### src/rtl/instruction_fetch_unit.sv
// Single-outstanding instruction fetch unit: requests one word at the current PC,
// holds it for decode until accepted, then advances sequentially or to a branch target.
module instruction_fetch_unit #(
    parameter logic [31:0] RESET_PC = 32'h0000_0000,
    parameter int unsigned TIMEOUT  = 255
) (
    input  logic        clk,
    input  logic        reset,
    input  logic        enable,
    output logic        imem_req,
    output logic [31:0] imem_addr,
    input  logic        imem_rvalid,
    input  logic [31:0] imem_rdata,
    output logic        instr_valid,
    input  logic        instr_ready,
    output logic [31:0] instruction,
    output logic [6:0]  opcode,
    output logic [31:0] pc_out,
    input  logic        branch_taken,
    input  logic [31:0] branch_target,
    output logic        fetch_error,
    output logic [31:0] instr_count
);

    typedef enum logic [2:0] {
        IDLE  = 3'd0,
        REQ   = 3'd1,
        WAIT  = 3'd2,
        HOLD  = 3'd3,
        ERROR = 3'd4
    } state_t;

    localparam logic [7:0] TIMEOUT_LAST = 8'(TIMEOUT - 1);

    state_t      state;
    state_t      next_state;
    logic [31:0] pc;
    logic [7:0]  wait_cnt;

    logic handshake;
    logic misaligned;
    logic timeout_hit;

    assign handshake   = (state == HOLD) && instr_ready;
    assign misaligned  = branch_taken && (branch_target[1:0] != 2'b00);
    // The timeout fires on the TIMEOUT-th consecutive WAIT cycle without data.
    assign timeout_hit = (state == WAIT) && !imem_rvalid && (wait_cnt == TIMEOUT_LAST);

    assign imem_req  = (state == REQ);
    assign imem_addr = pc;
    assign pc_out    = pc;
    assign opcode    = instruction[6:0];

    always_ff @(posedge clk or posedge reset) begin
        if (reset) begin
            state <= IDLE;
        end else begin
            state <= next_state;
        end
    end

    always_comb begin
        next_state = state;
        case (state)
            IDLE: begin
                if (enable) begin
                    next_state = REQ;
                end
            end
            REQ: begin
                next_state = WAIT;
            end
            WAIT: begin
                if (imem_rvalid) begin
                    next_state = HOLD;
                end else if (timeout_hit) begin
                    next_state = ERROR;
                end
            end
            HOLD: begin
                if (instr_ready) begin
                    if (misaligned) begin
                        next_state = ERROR;
                    end else if (enable) begin
                        next_state = REQ;
                    end else begin
                        next_state = IDLE;
                    end
                end
            end
            ERROR: begin
                next_state = ERROR;
            end
            default: begin
                next_state = IDLE;
            end
        endcase
    end

    always_ff @(posedge clk or posedge reset) begin
        if (reset) begin
            pc          <= RESET_PC;
            wait_cnt    <= 8'd0;
            instruction <= 32'd0;
            instr_valid <= 1'b0;
            fetch_error <= 1'b0;
            instr_count <= 32'd0;
        end else begin
            case (state)
                REQ: begin
                    wait_cnt <= 8'd0;
                end
                WAIT: begin
                    if (imem_rvalid) begin
                        instruction <= imem_rdata;
                        instr_valid <= 1'b1;
                    end else if (timeout_hit) begin
                        fetch_error <= 1'b1;
                    end else begin
                        wait_cnt <= wait_cnt + 8'd1;
                    end
                end
                HOLD: begin
                    if (handshake) begin
                        instr_valid <= 1'b0;
                        instr_count <= instr_count + 32'd1;
                        // A misaligned redirect leaves the PC at the faulting fetch.
                        if (misaligned) begin
                            fetch_error <= 1'b1;
                        end else if (branch_taken) begin
                            pc <= branch_target;
                        end else begin
                            pc <= pc + 32'd4;
                        end
                    end
                end
                ERROR: begin
                    instr_valid <= 1'b0;
                    fetch_error <= 1'b1;
                end
                default: begin
                end
            endcase
        end
    end

endmodule

### config.mk
export PLATFORM = asap7
export DESIGN_NAME = instruction_fetch_unit
export DESIGN_NICKNAME = d
export VERILOG_FILES = /design/src/rtl/instruction_fetch_unit.sv
export SDC_FILE = /design/constraint.sdc
export NUM_CORES = 1
export LEC_CHECK = 0
export BUFFER_PORTS_ARGS = -buffer_cell BUFx2_ASAP7_75t_R
export CORE_MARGIN = 2
export CORE_UTILIZATION = 57
export CORNER = TC
export CTS_CLUSTER_DIAMETER = 20
export DETAILED_ROUTE_END_ITERATION = 8
export PLACE_DENSITY = 0.87
export SLEW_MARGIN = 20
export SYNTH_ARGS = -nofsm -noshare
export SYNTH_HDL_FRONTEND = slang
export SYNTH_SLANG_ARGS = --single-unit
### constraint.sdc
# times in ps, capacitances in fF
create_clock -name clk -period 1200 [get_ports clk]
set_clock_uncertainty 15 [all_clocks]
set_input_delay 360 -clock clk [delete_from_list [all_inputs] [get_ports clk]]
set_output_delay 360 -clock clk [all_outputs]
set_load 3 [all_outputs]
==> results.md, run 1 <==
- Status: finished clean
- Fin. Hold Viols: 0
- Worst min path class: reg2reg
- Commonest non-fill, non-tap cell in the layout: BUFx2
- Leakage Power: 71.3 nW
- CTS-repair resized insts: 0
- DRC: 0
- Vias in the first global route: 6088
- Max Slew Vio Count: 0
- #FFs+latches synth: 109
- Wire per inst: 2.05 um
- Detail Placement HPWL: 1630 um
- Fillers: 774
- Cells after DPL: 989
- Tot GR Track Use: 9.20%
- CTS tree: built
- Diodes inserted: 0
- Syn Inst Count: 645
- Crit path DAT: 274 ps
- First-pass GRT wire length: 3200 um
- Clock latency on the worst-skew pair: 69 ps
- Remaining global-route overflow: 0
- CTS H-tree depth: 3
- Hold_buf cts: 0
- Max-cap violations: 0
- Setup Crit Path Kind: reg2out
- Worst hold margin: 54.0 ps
- Die width: 16.4 um
- Die Area: 269 um^2
- Worst Tran Pin Value: 241 ps
- Count of cell types in the netlist: 32
- Post-Syn Area: 87.6 um^2
- Non-Filler Instances: 1005
- Peak supply drop: 1310 uV
- Sequential area share after synthesis: 47.2%
- Worst reg2reg path depth: 6
- Mapped Avg Cell Area: 0.136 um^2
- # nets final: 980
- Max-slew headroom: 24.8%
- Period Utilization, post-route: 54.1%
- Final ANT Viol Nets: 0
- Multi-input logic area: 36.4 um^2
- Setup violators final: 0
- Initial drt markers: 255
- Area delta synth->final: 22.8%
- Most frequent cells in the layout: BUFx2 (207), INVx1 (116), DFFASRHQNx1 (109), TIEHIx1 (109), AO21x1 (46)
- Largest net degree at the start of global routing: 63
- Synth warnings: 1
- Critical Path Source Type: register
- Share of layout cells above drive strength 1: 37.0%
- # port buffers: 207
- Crit path capture type: output pin
- Setup_tns: 0 ps
- WHS Path Cells: 2
- CTS buffer count: 9
- GPL Wtd Cong: 0.568
- Vias post-DR: 6706
- Crit path required time: 825 ps
- Boundary Pins: 208
- Reg area: 41.3 um^2
- Final WL: 2060 um
- DR pass1 iterations: 4
- CTS max path bufs: 2
- RSZ-0062 raised after global routing: no
- Clk sinks: 109
- Post-CTS setup repair buffer count: 0
- Final min period: 649 ps
- PwrDens: 4690 nW/um^2
- CP max FO: 12
- CTS root buffer: BUFx4
- Reg clk slew, reported paths: 32 ps
- F_max: 1540 MHz
- Vias per cell: 6.67
- Row count: 45
- Core Area: 150 um^2
- DIE HEIGHT: 16.4 um
- Starting Density: 58.6%
[per-layer routing]
layer  track usage, %  wire, um
M6                  0         0
M4               3.80       261
M3               17.5       951
M2               19.7       696
M7                  0         0
M5               4.26       154
[cells by family (layout without fill, tap and decap cells)]
family,Yosys count,count (layout),synth area share [%]
buffers and inverters,181,343,11.2
AOI/OAI and AO/OA,130,130,15.6
xor gates and xnor gates,32,32,5.86
DFF,109,109,47.2
other,1,109,0.0499
and+or+nand+nor,192,192,20.1
[sequential cells by signal, summed over array words and instances, names as in the netlist]
| signal | flops |
|---|---|
| fetch_error | 1 |
| state | 3 |
| imem_addr | 32 |
| instruction | 32 |
| instr_count | 32 |
| wait_cnt | 8 |
| instr_valid | 1 |
[per-stage QoR]
step                      total power, mW  util [%]  setup WS (ps)  area, um^2
after floorplan                     0.383         -            534        92.3
after global placement              0.442      70.6            507         106
after detailed placement            0.445      70.6            502         106
after CTS                           0.506      71.9            552         108
after global routing                0.522      71.9            539         108
final                               0.504      71.9            551         108
[where the power goes]
group          internal, mW  leakage [nW]  switching [mW]  total (mW)
Clock                0.0270          2.48          0.0359      0.0628
Sequential            0.153          19.4          0.0389       0.192
Combinational         0.110          49.4           0.139       0.249
Total                 0.290          71.3           0.214       0.504
[layout make-up]
| cell class | instances | area share [%] |
|---|---|---|
| clock buffer | 13 | 1.53 |
| clock inverter | 3 | 0.285 |
| inverter | 118 | 4.84 |
| multi-input combinational | 354 | 33.8 |
| sequential | 109 | 38.4 |
| tap | 90 | 2.44 |
| tie | 109 | 4.43 |
| timing repair buffer | 209 | 14.2 |
[synthesized netlist by cell type]
cell type    number  area (um^2)
AO22x1            6        0.787
AND3x1           16         1.40
AND5x1            1        0.117
INVx1           117         5.12
OR4x2             1        0.117
AO221x1           6        0.875
XOR2x2            3        0.481
AND4x1            4        0.408
TIEHIx1           1       0.0437
OAI21x1          11         1.28
INVx2             1       0.0583
AND2x2           13         1.14
OR4x1            27         2.76
NAND2x1          40         3.50
OA21x2           41         4.18
AO21x1           46         4.02
XNOR2x2          29         4.65
AO222x2           1        0.175
NOR2x1           19         1.66
OA211x2           2        0.233
BUFx2            62         4.52
OR5x1             6        0.700
OR3x1            43         3.76
NOR3x1            1        0.160
OAI22x1           1        0.146
AOI21x1           3        0.350
DFFASRHQNx1     109         41.3
OR3x2             1        0.102
AO32x1           12         1.40
OR2x2            20         1.75
BUFx6f            1        0.146
AO211x2           1        0.233
[final timing paths]
path	from	end	slack (ps)
setup / recovery	state[1]	imem_req	551
hold / removal	instruction[7]	instruction[7]	54
setup reg to reg	state[2]	imem_addr[14]	765
hold reg to reg	instruction[7]	instruction[7]	54
max in group asynchronous	reset	instruction[7]	710
min in group asynchronous	reset	instruction[8]	303
[worst max-delay path: stages (launching register included)]
cell and delay [ps]:
DFFASRHQNx1 100, NAND2x1 29, OR2x2 37, INVx1 12
BUFx2 25
Power figures use the tool's default switching activity.
==> run 2, diff against run 1 <==
--- a/config.mk
+++ b/config.mk
@@ -7,11 +7,11 @@
 export LEC_CHECK = 0
 export BUFFER_PORTS_ARGS = -buffer_cell BUFx2_ASAP7_75t_R
 export CORE_MARGIN = 2
-export CORE_UTILIZATION = 57
+export CORE_UTILIZATION = 48
 export CORNER = TC
 export CTS_CLUSTER_DIAMETER = 20
 export DETAILED_ROUTE_END_ITERATION = 8
-export PLACE_DENSITY = 0.87
+export PLACE_DENSITY = 0.79
 export SLEW_MARGIN = 20
 export SYNTH_ARGS = -nofsm -noshare
 export SYNTH_HDL_FRONTEND = slang
==> constraint.sdc (replaced) <==
# times in ps, capacitances in fF
create_clock -name clk -period 550 [get_ports clk]
set_clock_uncertainty 15 [all_clocks]
set_input_delay 165 -clock clk [delete_from_list [all_inputs] [get_ports clk]]
set_output_delay 165 -clock clk [all_outputs]
set_load 3 [all_outputs]
==> run 2 against run 1 <==
  * Core utilization fell by 11 points
  * Total power rose by 120%
  * Setup slack got worse by 460 ps
  * Hold slack got worse by 0.49 ps
  * Flip-flop and latch count did not move
  * Largest cell class unchanged
==> results.md, run 2 (synthesis results as in run 1) <==
- Status: finished clean
- Max Slew Vio Count: 0 (unchanged)
- Diodes inserted: 0 (unchanged)
- F_max: 2180 MHz
- Commonest non-fill, non-tap cell in the layout: BUFx2
- Max-slew headroom: 61.9% (+37 points)
- CP peak stage delay: 100 ps (about the same)
- Setup WS pre-CTS: 83.0 ps (-419 ps)
- Placed cell area: 106 um^2 (+0.75%)
- Remaining global-route overflow: 0 (unchanged)
- Die width: 17.5 um (+6.8%)
- Wire per inst: 2.05 um (-0.37%)
- DRC: 0 (unchanged)
- CP bufs+invs: 2 (unchanged)
- # nets final: 985 (+0.51%)
- Detail Placement HPWL: 1660 um (+1.6%)
- Die Area: 307 um^2 (+14%)
- Boundary Pins: 208 (unchanged)
- Starting Density: 49.2% (-9.3 points)
- Total power: 1.08 mW (+120%)
- Reg clk slew, reported paths: 33 ps (about the same)
- CTS tree: built
- Worst min path class: reg2reg
- Final instance area: 108 um^2 (+0.64%)
- Setup_tns: 0 ps (unchanged)
- Final min period: 460 ps
- Setup Crit Path Kind: reg2out
- CTS max path bufs: 2 (unchanged)
- # port buffers: 207 (unchanged)
- CTS-repair resized insts: 0 (unchanged)
- GPL Wtd Cong: 0.582 (+2.4%)
- RSZ-0062 raised after global routing: no
- Switching Share: 43.1% (+0.70 points)
- Final setup margin: 90.4 ps (-461 ps)
- Post-CTS setup repair buffer count: 0 (unchanged)
- Max-cap violations: 0 (unchanged)
- Clk sinks: 109 (unchanged)
- Hold_buf cts: 0 (unchanged)
- Area delta synth->final: 23.5%
- Leakage Power: 71.7 nW (+0.67%)
- Setup violators final: 0 (unchanged)
- Combinational share of power: 50.1% (+0.6 points)
- Clk network pwr share: 11.4% (-1.1 points)
- Crit path max-delay family: flip-flops
- Tot GR Track Use: 8.03% (-1.2 points)
- Core Area: 178 um^2 (+19%)
- Flop pwr share: 38.5% (+0.5 points)
- Most frequent cells in the layout: BUFx2 (207), INVx1 (116), DFFASRHQNx1 (109), TIEHIx1 (109), AO21x1 (46)
- Largest net degree at the start of global routing: 65 (+3.2%)
- Int Pwr: 617 uW (+110%)
- Worst Tran Pin Value: 122 ps (-119 ps)
- Period Utilization, post-route: 83.6%
- Sw Pwr: 468 uW (+120%)
- CP Cell Sequence: NAND2x1 > OR2x2 > INVx1 > BUFx2
- PwrDens: 10000 nW/um^2 (+110%)
- Fin. Hold Viols: 0 (unchanged)
- Vias in the first global route: 6007 (-1.3%)
- Vias post-DR: 6647 (-0.88%)
- Clock latency on the worst-skew pair: 68 ps (about the same)
- Worst hold margin: 53.5 ps (-0.488 ps)
- Fillers: 1000 (+29%)
- Initial drt markers: 187 (-27%)
- DR pass1 iterations: 4 (unchanged)
- Crit path required time: 370 ps (-455 ps)
- Critical Path Source Type: register
- Final ANT Viol Nets: 0 (unchanged)
- CP max FO: 12 (unchanged)
- Share of layout cells above drive strength 1: 37.3% (+0.27 points)
- Peak supply drop: 2100 uV (+61%)
- Crit path capture type: output pin
- Crit path DAT: 280 ps (+6 ps)
- Vias per cell: 6.54 (-2.0%)
- CTS buffer count: 9 (unchanged)
- First-pass GRT wire length: 3190 um (-0.31%)
- Slowest-stage cell, CP: DFFASRHQNx1
- Final WL: 2080 um (+0.82%)
- Row count: 49 (+8.9%)
- DIE HEIGHT: 17.5 um (+6.8%)
- CTS H-tree depth: 3 (unchanged)
- CTS root buffer: BUFx4
run 2: changes by cell type in the layout (fill, tap and decap cells not counted), sizes merged:
cell | before | now
INV | 121 | 122
CKINVDC | 0 | 1
BUF | 222 | 224
run 2: power by group through the flow:
stage | clock, mW | combinational, mW | sequential, mW
2_1_floorplan | 0 | 0.429 | 0.406
3_3_place_gp | 0 | 0.545 | 0.422
3_5_place_dp | 0 | 0.549 | 0.423
4_1_cts | 0.125 | 0.551 | 0.416
5_1_grt | 0.132 | 0.571 | 0.423
6_report | 0.124 | 0.544 | 0.417
run 2: final timing paths:
path,from,end,slack (ps),cells past startpoint
worst max-delay path,state[1],imem_req,90,4
worst min-delay path,instruction[22],instruction[22],53,2
worst max register to register,state[2],instr_count[26],150,6
worst min register to register,instruction[22],instruction[22],53,2
max in group asynchronous,reset,imem_addr[20],316,3
min in group asynchronous,reset,instruction[14],98,2
run 2: layout make-up:
type / count / area [um^2] / area share (%)
multi-input cells: 354 / 36.4 / 33.6
clock inverters: 5 / 0.758 / 0.701
flip-flops and latches: 109 / 41.3 / 38.2
inverters: 118 / 5.21 / 4.81
repair buffers: 214 / 15.8 / 14.6
well taps: 98 / 2.86 / 2.64
clock buffers: 10 / 1.09 / 1.01
tie cells: 109 / 4.77 / 4.41
run 2: stage by stage:
stage          utilization (%)  instances
3_5_place_dp              59.8       1002
4_1_cts                   60.8       1017
2_1_floorplan                -        753
3_3_place_gp              59.8       1002
5_1_grt                   60.8       1017
6_report                  60.8       1017
run 2: tightest hold or removal path, cell delays in order, from the launching register on:
cell and delay (ps):
DFFASRHQNx1 62, NAND2x1 10, OA21x2 16
run 2: routing by layer:
metal	GRT usage, %	wire, um	up-vias
M1	-	-	2511
M3	15.1	959	465
M5	5.08	213	2
M7	0	0	-
M6	0	0	0
M4	2.73	210	161
M2	16.8	697	3508
==> run 3, diff against run 2 <==
==> constraint.sdc (replaced) <==
# times in ps, capacitances in fF
create_clock -name clk -period 400 [get_ports clk]
set_clock_uncertainty 15 [all_clocks]
set_input_delay 120 -clock clk [delete_from_list [all_inputs] [get_ports clk]]
set_output_delay 120 -clock clk [all_outputs]
set_load 3 [all_outputs]
==> run 3 against run 2 <==
  * Count of clock-buffer cells in the layout is 1 higher
  * Critical path depth stayed put
  * Register-to-register slack worse by 130 ps
  * Hold slack better by 0.29 ps
  * Final cell count is 1.3% higher
  * Flip-flop and latch count stayed put
  * Combinational power is 44% higher
  * Die area stayed put
  * Sequential share of layout area is 0.55 points lower
  * Total power is 40% higher
  * Critical path type unchanged
  * Critical endpoint unchanged
  * Largest cell class unchanged
==> results.md, run 3 (synthesis results as in run 1) <==
- Status: finished clean
- Fillers: 1034 (+3.4%)
- Final WL: 2090 um (+0.34%)
- Boundary Pins: 208 (unchanged)
- Placed cell area: 108 um^2 (+1.1%)
- Vias in the first global route: 6138 (+2.2%)
- Worst Tran Pin Value: 130 ps (+7.54 ps)
- Wire per inst: 2.03 um (-0.93%)
- DR pass1 iterations: 4 (unchanged)
- Fin. Hold Viols: 0 (unchanged)
- Final min period: 386 ps
- Setup_tns: 0 ps (unchanged)
- Die Area: 307 um^2 (unchanged)
- Switching Share: 42.5% (-0.65 points)
- Clock latency on the worst-skew pair: 68 ps (about the same)
- Combinational share of power: 51.4% (+1.3 points)
- Utilization after layout: 61.7% (+0.89 points)
- Most frequent cells in the layout: BUFx2 (207), INVx1 (116), DFFASRHQNx1 (109), TIEHIx1 (109), AO21x1 (46)
- Hold path start: instruction[20]
- CTS max path bufs: 2 (unchanged)
- Clk sinks: 109 (unchanged)
- Row count: 49 (unchanged)
- Worst hold margin: 53.8 ps (+0.289 ps)
- M2 wire length: 697 um (unchanged)
- Setup violators final: 0 (unchanged)
- GPL Wtd Cong: 0.590 (+1.5%)
- Crit path DAT: 251 ps (-28 ps)
- Critical Path Start: state[2]
- # nets final: 997 (+1.2%)
- Reg2Reg Launch Point: imem_addr[3]
- CTS tree: built
- # port buffers: 207 (unchanged)
- M3 WL: 994 um (+3.6%)
- Reg clk slew, reported paths: 32 ps (about the same)
- PwrDens: 13800 nW/um^2 (+38%)
- Final instance area: 110 um^2 (+1.5%)
- Final ANT Viol Nets: 0 (unchanged)
- Initial drt markers: 173 (-7.5%)
- Crit path capture type: output pin
- Worst min path class: reg2reg
- Detail Placement HPWL: 1680 um (+1.3%)
- Setup Crit Path Kind: reg2out
- Diodes inserted: 0 (unchanged)
- CTS buffer count: 9 (unchanged)
- Vias post-DR: 6729 (+1.2%)
- Vias per cell: 6.53 (about the same)
- CTS root buffer: BUFx4
- Largest net degree at the start of global routing: 65 (unchanged)
- DRC: 0 (unchanged)
- Crit path required time: 265 ps (-105 ps)
- Leakage Power: 74.6 nW (+4.0%)
- DIE HEIGHT: 17.5 um (unchanged)
- Period Utilization, post-route: 96.6%
- CTS H-tree depth: 3 (unchanged)
- First-pass GRT wire length: 3200 um (+0.35%)
- Max-slew headroom: 59.5% (-2.4 points)
- CP max FO: 10 (-2)
- Clk network pwr share: 11.7% (+0.3 points)
- Commonest non-fill, non-tap cell in the layout: BUFx2
- Remaining global-route overflow: 0 (unchanged)
- Flop pwr share: 36.9% (-1.6 points)
- Critical Path Source Type: register
- Hold_buf cts: 0 (unchanged)
- Max-cap violations: 0 (unchanged)
- F_max: 2590 MHz
- M4 routed WL: 206 um (-1.9%)
- Final setup margin: 13.7 ps (-76.7 ps)
- Peak supply drop: 3270 uV (+56%)
- Starting Density: 49.2% (unchanged)
- Area delta synth->final: 25.3%
- Sw Pwr: 646 uW (+38%)
- Die width: 17.5 um (unchanged)
- Max Slew Vio Count: 0 (unchanged)
- RSZ-0062 raised after global routing: no
- Int Pwr: 874 uW (+42%)
- Share of layout cells above drive strength 1: 38.2% (+0.87 points)
- Setup WS pre-CTS: 5.38 ps (-77.6 ps)
- Core Area: 178 um^2 (unchanged)
- Tot GR Track Use: 8.06% (+0.035 points)
## run 3: changes by cell type in the layout (fill, tap and decap cells not counted)
cell	before	now
BUFx10	0	2
BUFx3	5	13
BUFx6f	2	5
INVx3	1	2
INVx4	2	1
INVx5	0	2
INVx6	2	0
OR2x2	20	19
OR2x6	0	1
## run 3: cell type report
type	count	area (um^2)	share of cell area, %
multi-input combinational	354	36.5	33.2
clock inverter	5	0.714	0.651
sequential	109	41.3	37.6
timing repair buffer	226	17.2	15.6
tie	109	4.77	4.34
inverter	118	5.21	4.74
tap	98	2.86	2.60
clock buffer	11	1.30	1.18
## run 3: layer usage
layer / global-route usage (%) / part of all wire [%] / up-vias
M7: 0 / 0 / -
M6: 0 / 0 / 0
M5: 4.43 / 9.0 / 0
M4: 2.66 / 9.9 / 152
M3: 15.8 / 48 / 470
M2: 16.8 / 33 / 3571
M1: - / - / 2536
## run 3: repair_timing
item	4_1_cts	5_1_grt
setup buffers	0	1
endpoints found under the hold margin	0	0
endpoints found under the setup margin	1	1
gates resized for setup	1	1
## run 3: path summary, 6_finish.rpt
kind / endpoint / slack (ps) / cells past startpoint
max: imem_req / 14 / 4
min: instruction[20] / 54 / 2
max reg2reg: imem_addr[21] / 19 / 7
min reg2reg: instruction[20] / 54 / 2
max in group asynchronous: imem_addr[18] / 208 / 3
min in group asynchronous: instruction[10] / 59 / 2
## run 3: per-stage QoR
| step | instances | power (mW) |
|---|---|---|
| floorplan | 753 | 1.15 |
| global placement | 1013 | 1.34 |
| detailed placement | 1013 | 1.35 |
| CTS | 1029 | 1.53 |
| global route | 1030 | 1.58 |
| finish | 1030 | 1.52 |
## run 3: critical path, stage by stage, from the launching register on
cell and delay, ps:
DFFASRHQNx1 84, NAND2x1 31, OR2x6 33, INVx1 9, BUFx2 24
## run 3: power by group through the flow
| stage | logic [mW] | clock network [mW] | registers, mW |
|---|---|---|---|
| 6_report | 0.782 | 0.177 | 0.561 |
| 5_1_grt | 0.819 | 0.190 | 0.569 |
| 4_1_cts | 0.786 | 0.181 | 0.560 |
| 3_5_place_dp | 0.781 | 0 | 0.569 |
| 3_3_place_gp | 0.775 | 0 | 0.569 |
| 2_1_floorplan | 0.591 | 0 | 0.557 |
